## src/rtl/writeback_queue_if.sv

```systemverilog
// Bus bundle for writeback_queue: upstream retire port, register-file write port,
// bypass query/result and occupancy.
interface writeback_queue_if;
    logic        in_valid;
    logic        in_ready;
    logic [31:0] in_pc;
    logic        in_we;
    logic [4:0]  in_rd;
    logic [31:0] in_data;
    logic        in_link;
    logic [4:0]  in_link_rd;
    logic [31:0] in_pc_add4;
    logic        wb_we;
    logic [4:0]  wb_reg;
    logic [31:0] wb_data;
    logic [31:0] wb_pc;
    logic [4:0]  fwd_rs1;
    logic [4:0]  fwd_rs2;
    logic        fwd_hit1;
    logic        fwd_hit2;
    logic [31:0] fwd_data1;
    logic [31:0] fwd_data2;
    logic [2:0]  pending;

    modport master (
        output in_valid, in_pc, in_we, in_rd, in_data, in_link, in_link_rd, in_pc_add4,
        output fwd_rs1, fwd_rs2,
        input  in_ready, wb_we, wb_reg, wb_data, wb_pc,
        input  fwd_hit1, fwd_hit2, fwd_data1, fwd_data2, pending
    );

    modport slave (
        input  in_valid, in_pc, in_we, in_rd, in_data, in_link, in_link_rd, in_pc_add4,
        input  fwd_rs1, fwd_rs2,
        output in_ready, wb_we, wb_reg, wb_data, wb_pc,
        output fwd_hit1, fwd_hit2, fwd_data1, fwd_data2, pending
    );
endinterface

```

## src/rtl/writeback_queue.sv

```systemverilog
// 4-entry writeback queue: splits a retiring instruction into data/link register writes
// and retires one per cycle. Define WB_QUEUE_FWD_EN to build the bypass lookup.
module writeback_queue (
    input logic                clock,
    input logic                reset,
    writeback_queue_if.slave   bus
);

    typedef struct packed {
        logic [4:0]  rd;
        logic [31:0] data;
        logic [31:0] pc;
    } entry_t;

    entry_t      mem_q   [4];
    entry_t      mem_d   [4];
    logic [1:0]  wr_ptr_q, wr_ptr_d;
    logic [1:0]  rd_ptr_q, rd_ptr_d;
    logic [2:0]  count_q, count_d;
    logic        wb_we_q, wb_we_d;
    entry_t      wb_q, wb_d;

    logic        in_ready;
    logic        accept;
    logic        data_op;
    logic        link_op;
    logic        pop;

    // Readiness from the registered count only: room for a worst-case two-op instruction.
    assign in_ready = (count_q <= 3'd2);

    always_comb begin
        accept   = bus.in_valid && in_ready;
        data_op  = accept && bus.in_we && (bus.in_rd != 5'd0);
        link_op  = accept && bus.in_link && (bus.in_link_rd != 5'd0);
        pop      = (count_q != 3'd0);

        mem_d = mem_q;
        if (data_op) begin
            mem_d[wr_ptr_q] = '{rd: bus.in_rd, data: bus.in_data, pc: bus.in_pc};
        end
        if (link_op) begin
            mem_d[wr_ptr_q + 2'(data_op)] =
                '{rd: bus.in_link_rd, data: bus.in_pc_add4, pc: bus.in_pc};
        end

        wr_ptr_d = wr_ptr_q + 2'(data_op) + 2'(link_op);
        rd_ptr_d = rd_ptr_q + 2'(pop);
        count_d  = count_q + 3'(data_op) + 3'(link_op) - 3'(pop);

        wb_we_d = pop;
        wb_d    = pop ? mem_q[rd_ptr_q] : wb_q;
    end

    always_ff @(posedge clock or posedge reset) begin
        if (reset) begin
            for (int i = 0; i < 4; i++) begin
                mem_q[i] <= '0;
            end
            wr_ptr_q <= '0;
            rd_ptr_q <= '0;
            count_q  <= '0;
            wb_we_q  <= 1'b0;
            wb_q     <= '0;
        end else begin
            for (int i = 0; i < 4; i++) begin
                mem_q[i] <= mem_d[i];
            end
            wr_ptr_q <= wr_ptr_d;
            rd_ptr_q <= rd_ptr_d;
            count_q  <= count_d;
            wb_we_q  <= wb_we_d;
            wb_q     <= wb_d;
        end
    end

    assign bus.in_ready = in_ready;
    assign bus.wb_we    = wb_we_q;
    assign bus.wb_reg   = wb_q.rd;
    assign bus.wb_data  = wb_q.data;
    assign bus.wb_pc    = wb_q.pc;
    assign bus.pending  = count_q + 3'(wb_we_q);

`ifdef WB_QUEUE_FWD_EN
    // Returns {hit, data}; scans oldest to youngest so the youngest match wins.
    function automatic logic [32:0] lookup(input logic [4:0] rs);
        logic [32:0] res;
        logic [1:0]  idx;
        res = '0;
        if (rs != 5'd0) begin
            if (wb_we_q && (wb_q.rd == rs)) begin
                res = {1'b1, wb_q.data};
            end
            for (int k = 0; k < 4; k++) begin
                idx = rd_ptr_q + 2'(k);
                if ((3'(k) < count_q) && (mem_q[idx].rd == rs)) begin
                    res = {1'b1, mem_q[idx].data};
                end
            end
        end
        return res;
    endfunction

    logic [32:0] fwd1, fwd2;

    always_comb begin
        fwd1 = lookup(bus.fwd_rs1);
        fwd2 = lookup(bus.fwd_rs2);
    end

    assign bus.fwd_hit1  = fwd1[32];
    assign bus.fwd_data1 = fwd1[31:0];
    assign bus.fwd_hit2  = fwd2[32];
    assign bus.fwd_data2 = fwd2[31:0];
`else
    logic unused_fwd;
    assign unused_fwd    = ^{bus.fwd_rs1, bus.fwd_rs2};
    assign bus.fwd_hit1  = 1'b0;
    assign bus.fwd_data1 = '0;
    assign bus.fwd_hit2  = 1'b0;
    assign bus.fwd_data2 = '0;
`endif

endmodule

```

## src/flat_wrapper.sv

```systemverilog
// flat-port wrapper written by rule: the top's interface ports become plain ports
module writeback_queue_flat 
  (clock, reset, bus_in_valid, bus_in_pc, bus_in_we, bus_in_rd, bus_in_data, bus_in_link, bus_in_link_rd, bus_in_pc_add4, bus_fwd_rs1, bus_fwd_rs2, bus_in_ready, bus_wb_we, bus_wb_reg, bus_wb_data, bus_wb_pc, bus_fwd_hit1, bus_fwd_hit2, bus_fwd_data1, bus_fwd_data2, bus_pending);
  writeback_queue_if bus_i ();
  input logic clock;
  input logic reset;
  input wire logic [$bits(bus_i.in_valid)-1:0] bus_in_valid;
  input wire logic [$bits(bus_i.in_pc)-1:0] bus_in_pc;
  input wire logic [$bits(bus_i.in_we)-1:0] bus_in_we;
  input wire logic [$bits(bus_i.in_rd)-1:0] bus_in_rd;
  input wire logic [$bits(bus_i.in_data)-1:0] bus_in_data;
  input wire logic [$bits(bus_i.in_link)-1:0] bus_in_link;
  input wire logic [$bits(bus_i.in_link_rd)-1:0] bus_in_link_rd;
  input wire logic [$bits(bus_i.in_pc_add4)-1:0] bus_in_pc_add4;
  input wire logic [$bits(bus_i.fwd_rs1)-1:0] bus_fwd_rs1;
  input wire logic [$bits(bus_i.fwd_rs2)-1:0] bus_fwd_rs2;
  output wire logic [$bits(bus_i.in_ready)-1:0] bus_in_ready;
  output wire logic [$bits(bus_i.wb_we)-1:0] bus_wb_we;
  output wire logic [$bits(bus_i.wb_reg)-1:0] bus_wb_reg;
  output wire logic [$bits(bus_i.wb_data)-1:0] bus_wb_data;
  output wire logic [$bits(bus_i.wb_pc)-1:0] bus_wb_pc;
  output wire logic [$bits(bus_i.fwd_hit1)-1:0] bus_fwd_hit1;
  output wire logic [$bits(bus_i.fwd_hit2)-1:0] bus_fwd_hit2;
  output wire logic [$bits(bus_i.fwd_data1)-1:0] bus_fwd_data1;
  output wire logic [$bits(bus_i.fwd_data2)-1:0] bus_fwd_data2;
  output wire logic [$bits(bus_i.pending)-1:0] bus_pending;
  assign bus_i.in_valid = bus_in_valid;
  assign bus_i.in_pc = bus_in_pc;
  assign bus_i.in_we = bus_in_we;
  assign bus_i.in_rd = bus_in_rd;
  assign bus_i.in_data = bus_in_data;
  assign bus_i.in_link = bus_in_link;
  assign bus_i.in_link_rd = bus_in_link_rd;
  assign bus_i.in_pc_add4 = bus_in_pc_add4;
  assign bus_i.fwd_rs1 = bus_fwd_rs1;
  assign bus_i.fwd_rs2 = bus_fwd_rs2;
  assign bus_in_ready = bus_i.in_ready;
  assign bus_wb_we = bus_i.wb_we;
  assign bus_wb_reg = bus_i.wb_reg;
  assign bus_wb_data = bus_i.wb_data;
  assign bus_wb_pc = bus_i.wb_pc;
  assign bus_fwd_hit1 = bus_i.fwd_hit1;
  assign bus_fwd_hit2 = bus_i.fwd_hit2;
  assign bus_fwd_data1 = bus_i.fwd_data1;
  assign bus_fwd_data2 = bus_i.fwd_data2;
  assign bus_pending = bus_i.pending;
  writeback_queue u_core (.clock(clock), .reset(reset), .bus(bus_i));
endmodule
```

## config.mk

```make
export PLATFORM = ihp-sg13g2
export DESIGN_NAME = writeback_queue_flat
export DESIGN_NICKNAME = d
export VERILOG_FILES = /design/src/rtl/writeback_queue_if.sv /design/src/rtl/writeback_queue.sv /design/src/flat_wrapper.sv
export SDC_FILE = /design/constraint.sdc
export NUM_CORES = 1
export LEC_CHECK = 0
export BUFFER_PORTS_ARGS = -buffer_cell sg13g2_buf_2
export CAP_MARGIN = 40
export CORE_MARGIN = 25
export CORE_UTILIZATION = 46
export CTS_CLUSTER_DIAMETER = 60
export DETAILED_ROUTE_END_ITERATION = 10
export GPL_TIMING_DRIVEN = 1
export PLACE_DENSITY = 0.7
export SETUP_SLACK_MARGIN = 0.4
export SYNTH_ARGS = -nofsm -noshare
export SYNTH_HDL_FRONTEND = slang
export SYNTH_SLANG_ARGS = --single-unit
```

## constraint.sdc

```tcl
create_clock -name clock -period 6 [get_ports clock]
set_input_delay 0.3 -clock clock [delete_from_list [all_inputs] [get_ports clock]]
set_output_delay 0.3 -clock clock [all_outputs]
set_load 0.05 [all_outputs]
```

# After elaboration in Yosys (flattened, before gate mapping)
# Index checks and enable logic that the tools add are counted.
# op_classes
mux	11
n_reduce_logical	10
n_addsub	7
bitwise	3
n_lt_le_gt_ge	6
# op_table
cell	count
bitwise mux 276 bit	2
two-way mux 276 bit	2
demux 69 bit (select 2 bit)	2
two-way mux 69 bit	4
binary-select mux 69 bit (select 2 bit)	1
nonzero test 5 bit	2
adder 3 x 1 -> 3 bit	3
>= comparator 3 bit (second input constant)	3
inverter 2 -> 3 bit	3
logical AND 1 bit	7
adder 2 x 1 -> 2 bit	3
< comparator 3 x 1 -> 1 bit (second input constant)	2
less-or-equal comparator 3 x 2 -> 1 bit (second input constant)	1
nonzero test 3 bit	1
subtractor 3 x 1 -> 3 bit	1
# word_totals
elab_cells	56
reg_bits	353
inputBits	121
output_inout_bits	140

# Logic depth before layout (Yosys ltp)
# Gate-level depths: netlist of the first run.
# logic_depth
depth_word	12
mapped_depth	9
depth_no_buf	5

# Worst setup path after synthesis of the first run
# Ideal clock, no wire load.
# synth_timing
path_type	input to register
startpoint	input bus_in_rd[3]
endpoint	register u_core.mem_q[170] (netlist name)
n_path_buf	3
t_required_ps	5878
setup_time_ps	122
stages	8
setup_slack_ps	4453
t_arrival_ps	1425
path_cell_list	or4_1 o21ai_1 buf_8 xnor2_1 nor4_1 buf_8 buf_16 mux2_1
# synth_via
elab_chain_cells	10
word_cells_on_any_way	12
classes_between	add/sub: 1; order compare: 2; mux: 5; bitwise: 1; reduce/logical: 3
# synth_rtl
item	line_no	text
start, declared	flat_wrapper.sv:10	input wire logic [$bits(bus_i.in_rd)-1:0] bus_in_rd;
nonzero test 5 bit *	writeback_queue.sv:34	data_op = accept && bus.in_we && (bus.in_rd != 5'd0);
logical AND 1 bit *	writeback_queue.sv:34	
adder 2 x 1 -> 2 bit	writeback_queue.sv:43	mem_d[wr_ptr_q + 2'(data_op)] =
inverter 2 -> 3 bit (implied by the code)	writeback_queue.sv:43	
>= comparator 3 bit (implied by the code) or < comparator 3 x 1 -> 1 bit (tied branches)	writeback_queue.sv:43	
logical AND 1 bit (implied by the code)	writeback_queue.sv:43	
two-way mux 69 bit (implied by the code)	writeback_queue.sv:43	
demux 69 bit (select 2 bit)	writeback_queue.sv:43	
bitwise mux 276 bit	writeback_queue.sv:43	
two-way mux 276 bit *	writeback_queue.sv:42	if (link_op) begin
end signal, assigned by index	writeback_queue.sv:67	mem_q[i] <= mem_d[i];
end, declared	writeback_queue.sv:15	entry_t mem_q [4];
# Every way passes the cells marked *; elsewhere a longest branch is shown, timed or not.
# A chain may end at the register's enable or synchronous reset.

# Worst setup path in the final report of the first run
# Same ends and word-level chain as after synthesis.

==> results.yml, run 1 <==
outcome:
  outcome: "complete, no violations"
power:
  vdd_drop_max_v: 0.004388
  swShare_pct: 23.53
  pwr-share-comb_pct: 30.1
  power.static_leakage_nw: 2350
  power.density_nw_per_um2: 301.7
  clkPwrFrac_pct: 20.9
  p_seq_share_pct: 49.0
  p_sw_mw: 2.534
  intPower_mw: 8.234
die:
  start_util_pct: 46.54
  boundaryPins: 261
  die_area_um2: 97960
  row_count: 69
  tap_cells: 0
  die_h_um: 313.0
  core_um2: 68360
  fp.dieW_um: 313.0
route:
  drt-wirelength-per-cell_um: 40.25
  metal4WireLength_um: 245
  drc_errors: 0
  firstDrtPassIters: 4
  routed_wl_mm: 58.77
  vias: 9797
  drtAntennaViolNets: 0
  routed_via_density: 6.710
  dr_wl_metal3_mm: 26.16
  top_layer: "Metal4"
  drtIter0Drc: 441
  wl_metal2_mm: 32.36
cts:
  insertion_delay_ns: 0.35
  clk_pin_slew_ns: 0.03
  clk_path_buf_depth: 3
  ctsResizeCount: 0
  cts-buffers-inserted: 58
  post-cts-setup-buffer-count: 0
  cts_sinks: 353
  htree_levels: 3
  cts_hold_buffers: 0
  cts_tree: "done"
  root_buffer: "buf_8"
layout:
  top_register: "u_core.mem_q"
  fin_nets: 1562
  final_cells: 1460
  final_cell_area_um2: 35700
  multiInputGateArea_um2: 12190
  drive_gt1_share_pct: 18.36
  largest_reg_flops: 276
  register_area_um2: 17290
  final_core_util_pct: 52.22
  num_antenna_cells: 0
  area.growth.synth_to_final_pct: 12.21
  fill_cells: 3418
global_routing:
  overflow: 0
  grt_pass1_wl_mm: 87.83
  grt_usage_pct: 7.729
  antenna_found_initial: 0
  grt_max_degree: 9
  grt_pass1_vias: 11110
yosys:
  ys_types: 27
  syn_area_um2: 31810
  synth.area.top_cells: "dfrbpq_1 (54%), mux2_1 (28%), mux4_1 (8.3%)"
  ys_warn_count: 1
  yosysTopAreaCell: "dfrbpq_1"
  ys_ff_latch: 353
  synth_top_area_share_pct: 54.36
  seq_area_frac_synth_pct: 54.36
  avgSynthCellArea_um2: 28.18
  netlist_instances: 1129
placement:
  gp_congestion: 0.5321
  dp_hpwl_mm: 44.61
  dpl_cell_area_um2: 32760
  portBuffers: 184
  numPlacedInstances: 1381
worst_setup_path:
  cp_max_fo: 8
  regToRegStartpoint: "u_core.count_q[2]"
  cp_data_required_time_ns: 6.23
  r2r-end: "u_core.mem_q[170]"
  reg2reg_slack_ns: 3.47
  start_kind: "primary input"
  worst_setup_path_end_kind: "flip-flop"
  crit_type: "in2reg"
  cp.arrival_ns: 2.90
  reg2reg_depth: 7
sta:
  tns_ns: 0
  clock-skew-final_ns: 0.009710
  maxSlewViolCount: 0
  setup_violations: 0
  finalCritPeriodShare_pct: 44.60
  timing.slew.headroom_pct: 44.28
  maxClockFrequency_mhz: 373.7
  finalHoldViolations: 0
  rsz0062_at_grt: "no"
  worstMarginPinSlew_ns: 1.397
  fanout_violations: 0
  min_period_ns: 2.676
  whs_ns: 0.1661
flow_run:
  cap_violations: 0
min_path:
  hold_path_class: "in2reg"
  hold-path-cell-count: 2
  hp-start: "bus_in_pc_add4[27]"
  hold_path_end: "u_core.mem_q[266]"
through the flow:
step | total power, mW | setup WS [ns]
floorplan | 7.974 | 2.494
global placement | 8.486 | 2.932
detailed placement | 8.560 | 2.960
CTS | 10.83 | 3.339
global route | 11.21 | 3.193
finish | 10.77 | 3.324
cell type report:
cell class | instances | area share [%]
timing repair buffer | 333 | 7.715
clock buffer | 67 | 7.964
multi-input combinational | 621 | 34.14
clock inverter | 12 | 0.2643
tie | 66 | 1.342
inverter | 8 | 0.1271
sequential | 353 | 48.44
per-layer routing:
| metal | up-vias | GRT usage (%) |
|---|---|---|
| Metal5 | - | 0 |
| Metal3 | 52 | 12.39 |
| Metal2 | 4723 | 19.19 |
| Metal1 | 5022 | - |
| Metal4 | 0 | 0 |
how the worst max path moves through the flow:
stage | slack, ns | cells after the start | from | to
final | 3.32 | 8 | bus_in_rd[3] | u_core.mem_q[170]
after global routing | 3.19 | 8 | bus_in_rd[3] | u_core.mem_q[170]
after CTS | 3.34 | 8 | bus_in_rd[3] | u_core.mem_q[170]
after detailed placement | 2.96 | 8 | bus_in_rd[3] | u_core.mem_q[170]
after global placement | 2.93 | 8 | bus_in_rd[3] | u_core.mem_q[170]
after floorplan | 2.49 | 1 | reset | u_core.bus.wb_data[0]
synthesized netlist by cell type:
| cell type | number |
|---|---|
| a21oi_1 | 2 |
| a22oi_1 | 5 |
| and2_1 | 1 |
| buf_1 | 90 |
| buf_16 | 22 |
| buf_2 | 5 |
| buf_4 | 11 |
| buf_8 | 18 |
| dfrbpq_1 | 353 |
| inv_1 | 8 |
| mux2_1 | 494 |
| mux4_1 | 69 |
| nand2_1 | 5 |
| nand2_2 | 3 |
| nand3_1 | 3 |
| nor2_1 | 9 |
| nor2_2 | 1 |
| nor2b_1 | 3 |
| nor2b_2 | 1 |
| nor3_1 | 4 |
| nor4_1 | 3 |
| o21ai_1 | 5 |
| or3_2 | 1 |
| or4_1 | 2 |
| tielo | 1 |
| xnor2_1 | 7 |
| xor2_1 | 3 |
power by group through the flow:
stage                     sequential [mW]  combinational (mW)  clock (mW)
after floorplan                      5.55                2.43           0
after global placement               5.28                3.20           0
after detailed placement             5.31                3.25           0
after CTS                            5.29                3.27        2.27
after global routing                 5.37                3.47        2.36
final                                5.28                3.24        2.25
cells in the final DEF, fill, tap and decap left out:
cell	count
mux2_1	494
dfrbpq_1	353
buf_2	186
buf_1	147
mux4_1	69
tielo	66
buf_16	58
inv_1	11
nor2_1	9
buf_8	9
xnor2_1	7
nand2_1	5
o21ai_1	5
a22oi_1	5
inv_2	5
nor3_1	4
inv_4	4
nand3_1	3
nand2_2	3
nor2b_1	3
nor4_1	3
xor2_1	3
or4_1	2
a21oi_1	2
nor2b_2	1
nor2_2	1
or3_2	1
and2_1	1
cell families (layout without fill, tap and decap cells):
| logic type | count (synthesis) | in the layout | synth area share (%) |
|---|---|---|---|
| AO/OA/AOI/OAI | 12 | 12 | 0.3701 |
| XOR/XNOR | 10 | 10 | 0.4563 |
| buffers and inverters | 154 | 420 | 7.306 |
| flip-flops | 353 | 353 | 54.36 |
| multiplexers | 563 | 563 | 36.44 |
| other | 1 | 66 | 0.02281 |
| AND/OR/NAND/NOR | 36 | 36 | 1.049 |
critical path, stage by stage:
cell and delay, ns:
buf_2 0.09, or4_1 0.21, o21ai_1 0.33, xnor2_1 0.15, nor4_1 1.06, buf_2 0.33
buf_1 0.21, mux2_1 0.21
Note: power is estimated with default switching activity, not from simulation.
==> run 2, diff against run 1 <==
--- a/config.mk
+++ b/config.mk
@@ -12,7 +12,7 @@
 export CTS_CLUSTER_DIAMETER = 60
 export DETAILED_ROUTE_END_ITERATION = 10
 export GPL_TIMING_DRIVEN = 1
-export PLACE_DENSITY = 0.7
+export PLACE_DENSITY = 0.68
 export SETUP_SLACK_MARGIN = 0.4
 export SYNTH_ARGS = -nofsm -noshare
 export SYNTH_HDL_FRONTEND = slang
==> constraint.sdc (replaced) <==
create_clock -name clock -period 2.7 [get_ports clock]
set_input_delay 0.135 -clock clock [delete_from_list [all_inputs] [get_ports clock]]
set_output_delay 0.135 -clock clock [all_outputs]
set_load 0.05 [all_outputs]
==> run 2 against run 1 <==
Against the previous run: design area rose by 3.1%; core utilization rose by 1.6 points; routed wire length rose by 2.7%.
==> results.yml, run 2 (synthesis results as in run 1) <==
outcome:
  outcome: "complete, no violations"
worst_setup_path:
  reg2reg_depth: 6
  crit_buf_inv: 3
  worst_setup_path_end_kind: "flip-flop"
  regToRegStartpoint: "u_core.count_q[1]"
  cp.arrival_ns: 2.30
  max_stage_delay_ns: 0.50
  r2r-end: "u_core.mem_q[53]"
  startpoint: "bus_in_link_rd[0]"
  cp_data_required_time_ns: 2.91
  cp_max_fo: 8
  slowest_stage: "a22oi_1"
  crit_chain: "dlygate4sd3_1 -> buf_2 -> or4_1 -> o21ai_1 -> nand2_2 -> a22oi_1 -> buf_4 -> mux2_1"
  reg2reg_slack_ns: 0.75
  crit_type: "in2reg"
  cp_top_family: "compound AO/OA/AOI/OAI gates"
  start_kind: "primary input"
min_path:
  hp-start: "bus_in_link_rd[2]"
  hold-path-cell-count: 2
  hold_path_class: "in2reg"
  hold_path_end: "u_core.mem_q[66]"
global_routing:
  grt_usage_pct: 7.905
  antenna_found_initial: 0
  use_metal2_pct: 19.24
  grt_pass1_wl_mm: 89.33
  overflow: 0
  grt_max_degree: 9
  grt_pass1_vias: 11360
  gr-max-usage-layer: "Metal2"
  metal4_usage_pct: 0.02608
  use_metal3_pct: 12.96
route:
  drc_errors: 0
  drtIter0Drc: 387
  drt-wirelength-per-cell_um: 39.10
  firstDrtPassIters: 4
  routed_wl_mm: 60.37
  routed_via_density: 6.492
  vias: 10020
  drtAntennaViolNets: 0
power:
  power.static_leakage_nw: 2288
  power.density_nw_per_um2: 641.3
  vdd_drop_max_v: 0.006854
sta:
  clock-skew-final_ns: 0.009157
  timing.slew.headroom_pct: 71.43
  rsz0062_at_grt: "no"
  finalHoldViolations: 0
  whs_ns: 0.04201
  worstMarginPinSlew_ns: 0.7163
  finalCritPeriodShare_pct: 77.62
  maxSlewViolCount: 0
  min_period_ns: 2.096
  tns_ns: 0
  maxClockFrequency_mhz: 477.2
  setup_violations: 0
  fanout_violations: 0
layout:
  final_cell_mix: "mux2_1 (494), dfrbpq_1 (353), buf_2 (206), buf_1 (140), mux4_1 (69)"
  largest_reg_flops: 276
  area.growth.synth_to_final_pct: 15.64
  num_antenna_cells: 0
  fin_nets: 1654
  drive_gt1_share_pct: 19.24
  top_register: "u_core.mem_q"
  fill_cells: 3430
  final_common_cell: "mux2_1"
die:
  die_area_um2: 97960
  start_util_pct: 46.54
  fp.dieW_um: 313.0
  core_um2: 68360
  tap_cells: 0
  die_h_um: 313.0
  boundaryPins: 261
  row_count: 69
cts:
  cts-buffers-inserted: 57
  cts_tree: "done"
  insertion_delay_ns: 0.34
  clk_pin_slew_ns: 0.03
  post-cts-setup-buffer-count: 0
  cts_sinks: 353
  clk_path_buf_depth: 3
  root_buffer: "buf_8"
  htree_levels: 3
placement:
  portBuffers: 184
  gp_congestion: 0.5226
  dp_hpwl_mm: 45.25
flow_run:
  cap_violations: 0
## run 2: cell count changes in the layout (fill, tap and decap cells not counted), moves of 2 or more
cell	delta
nor4_2	+2
buf_1	-7
dlygate4sd3_1	+65
nor3_1	-2
nor3_2	+2
inv_2	-3
buf_4	+14
nor4_1	-2
buf_16	-9
buf_8	+4
buf_2	+20
## run 2: timing repair
action / in CTS / in global routing
gates resized for setup: 2 / 2
hold buffers: 64 / 1
endpoints found under the setup margin: 62 / 53
pin swaps: 0 / 0
hold endpoints to repair: 228 / 3
## run 2: how the worst max path moves through the flow
stage,endpoint,slack (ns),cells past startpoint
after global placement,u_core.mem_q[264],0.06,7
final,u_core.mem_q[217],0.60,8
after detailed placement,u_core.mem_q[263],0.13,7
after global routing,u_core.mem_q[9],0.47,8
after CTS,u_core.mem_q[53],0.43,6
after floorplan,u_core.bus.wb_data[0],0.83,1
## run 2: where the power goes
group | internal, mW | total [mW] | switching (mW)
combinational | 4.27 | 7.34 | 3.08
sequential | 10.8 | 11.7 | 0.944
clock | 2.96 | 4.52 | 1.55
## run 2: cell type report
cell class,instances,area [um2],share of cell area [%]
clock buffer,61,2506,6.811
inverter,8,48.99,0.1332
clock inverter,9,63.50,0.1726
multi-input combinational,621,12230,33.23
timing repair buffer,426,4173,11.34
sequential,353,17290,47.01
tie,66,479.0,1.302
## run 2: stage by stage
step           setup WS [ns]  power, mW  utilization [%]  instances  cell area (um2)
5_1_grt               0.4735      24.56            53.82       1544            36790
2_1_floorplan         0.8266      17.67                -       1194            32290
3_3_place_gp         0.05835      18.98            48.46       1409            33120
3_5_place_dp          0.1287      19.12            48.46       1409            33120
6_report              0.6044      23.59            53.82       1544            36790
4_1_cts               0.4320      23.74            53.77       1543            36760
## run 2: layer usage
metal	share of wire (%)	wire length, um
Metal5	0.035	21
Metal4	0.61	366
Metal3	45	27470
Metal2	54	32520
==> run 3, diff against run 2 <==
--- a/config.mk
+++ b/config.mk
@@ -12,7 +12,7 @@
 export CTS_CLUSTER_DIAMETER = 60
 export DETAILED_ROUTE_END_ITERATION = 10
 export GPL_TIMING_DRIVEN = 1
-export PLACE_DENSITY = 0.68
+export PLACE_DENSITY = 0.7
 export SETUP_SLACK_MARGIN = 0.4
 export SYNTH_ARGS = -nofsm -noshare
 export SYNTH_HDL_FRONTEND = slang
==> constraint.sdc (replaced) <==
create_clock -name clock -period 1.91 [get_ports clock]
set_input_delay 0.0955 -clock clock [delete_from_list [all_inputs] [get_ports clock]]
set_output_delay 0.0955 -clock clock [all_outputs]
set_load 0.05 [all_outputs]
==> run 3 against run 2 <==
Against the previous run: hold slack better by 0.027 ns; critical endpoint is now u_core.mem_q[50]; non-clock buffer count is 28 higher; clock skew is 0.0026 ns higher; first-iteration DRC count is 13% higher; clock-buffer cell count is 1 lower; design area is 1.7% higher; setup slack worse by 0.16 ns.
==> results.yml, run 3 (synthesis results as in run 1) <==
min_path:
  hold_path_class: "in2reg"
route:
  routed_via_density: 6.503
  routed_wl_mm: 61.22
  drt-wirelength-per-cell_um: 38.94
  firstDrtPassIters: 4
  drtIter0Drc: 439
  drc_errors: 0
  vias: 10220
  drtAntennaViolNets: 0
global_routing:
  grt_pass1_vias: 11580
  overflow: 0
  grt_max_degree: 9
  grt_pass1_wl_mm: 91.43
  antenna_found_initial: 0
  grt_usage_pct: 8.063
placement:
  gp_congestion: 0.5253
  portBuffers: 184
  dp_hpwl_mm: 46.42
  dpl_cell_area_um2: 33480
  pre_cts_ws_ns: -0.5836
worst_setup_path:
  worst_setup_path_end_kind: "flip-flop"
  start_kind: "primary input"
  cp_max_fo: 8
  cp.arrival_ns: 1.67
  cp_data_required_time_ns: 2.12
  crit_type: "in2reg"
sta:
  setup_violations: 0
  maxSlewViolCount: 0
  finalCritPeriodShare_pct: 76.93
  maxClockFrequency_mhz: 680.5
  fanout_violations: 0
  finalHoldViolations: 0
  worstMarginPinSlew_ns: 0.3721
  timing.slew.headroom_pct: 85.16
  min_period_ns: 1.469
  rsz0062_at_grt: "no"
  setup_ws_ns: 0.4406
  whs_ns: 0.06860
  clock-skew-final_ns: 0.01176
die:
  tap_cells: 0
  die_area_um2: 97960
  row_count: 69
  boundaryPins: 261
  fp.dieW_um: 313.0
  start_util_pct: 46.54
  core_um2: 68360
  die_h_um: 313.0
outcome:
  outcome: "complete, no violations"
layout:
  final_common_cell: "mux2_1"
  fill_cells: 3336
  register_area_um2: 17290
  final_core_util_pct: 54.72
  final_cell_mix: "mux2_1 (494), dfrbpq_1 (353), buf_2 (234), buf_1 (111), dlygate4sd3_1 (71)"
  area.growth.synth_to_final_pct: 17.57
  largest_reg_flops: 276
  num_antenna_cells: 0
  top_register: "u_core.mem_q"
  multiInputGateArea_um2: 12240
  fin_nets: 1682
  final_cell_area_um2: 37400
  drive_gt1_share_pct: 22.33
cts:
  clk_path_buf_depth: 3
  cts_sinks: 353
  cts-buffers-inserted: 57
  htree_levels: 3
  root_buffer: "buf_8"
  cts_tree: "done"
  insertion_delay_ns: 0.33
  clk_pin_slew_ns: 0.03
power:
  power_mw: 33.53
  power.density_nw_per_um2: 896.5
  vdd_drop_max_v: 0.009435
  power.static_leakage_nw: 2275
flow_run:
  cap_violations: 0
-- run 3: changes by cell type in the layout (fill, tap and decap cells not counted), moves of 2 or more --
cell	change
buf_4	+9
inv_2	+2
dlygate4sd3_1	+6
buf_1	-29
buf_2	+28
buf_8	+13
-- run 3: final timing paths --
| check | endpoint | slack [ns] | cells past startpoint | start |
|---|---|---|---|---|
| max | u_core.mem_q[50] | 0.44 | 10 | bus_in_rd[3] |
| min | u_core.mem_q[126] | 0.07 | 3 | bus_in_data[25] |
| max reg2reg | u_core.mem_q[41] | 0.46 | 8 | u_core.wr_ptr_q[1] |
| min reg2reg | u_core.bus.wb_pc[6] | 0.31 | 1 | u_core.bus.wb_pc[6] |
| max in group asynchronous | u_core.mem_q[211] | 0.82 | 6 | reset |
| min in group asynchronous | u_core.mem_q[49] | 0.39 | 3 | reset |
-- run 3: repair_timing --
item	4_1_cts	5_1_grt
hold buffers	70	1
setup buffers	3	1
hold endpoints to repair	277	4
endpoints found under the setup margin	132	237
pin swaps	2	1
gates resized for setup	5	26
-- run 3: through the flow --
step           instances  setup TNS (ns)
3_3_place_gp        1427          -19.08
5_1_grt             1572               0
3_5_place_dp        1427          -17.39
6_report            1572               0
4_1_cts             1570               0
2_1_floorplan       1194               0
-- run 3: per-layer routing --
metal	vias up	track usage, %	routed length [um]
Metal2	4857	20.15	33770
Metal5	-	0	16
Metal3	90	12.83	27070
Metal4	6	0	363
Metal1	5269	-	-
-- run 3: power breakdown --
part / switching, mW / internal, mW / total, mW
Clock: 2.18 / 4.15 / 6.34
Sequential: 1.31 / 15.2 / 16.6
Combinational: 4.47 / 6.17 / 10.6
-- run 3: critical path: stages --
cell     delay [ns]
buf_2          0.06
or4_1          0.20
o21ai_1        0.16
buf_1          0.17
buf_2          0.17
xnor2_1        0.15
or3_2          0.14
buf_4          0.14
buf_1          0.18
mux2_1         0.20
-- run 3: layout make-up --
cell class | instances | area share (%)
Sequential cell | 353 | 46.24
Multi-Input combinational cell | 621 | 32.74
Timing Repair Buffer | 454 | 12.77
Clock buffer | 60 | 6.636
Tie cell | 66 | 1.281
Clock inverter | 10 | 0.1892
Inverter | 8 | 0.1552
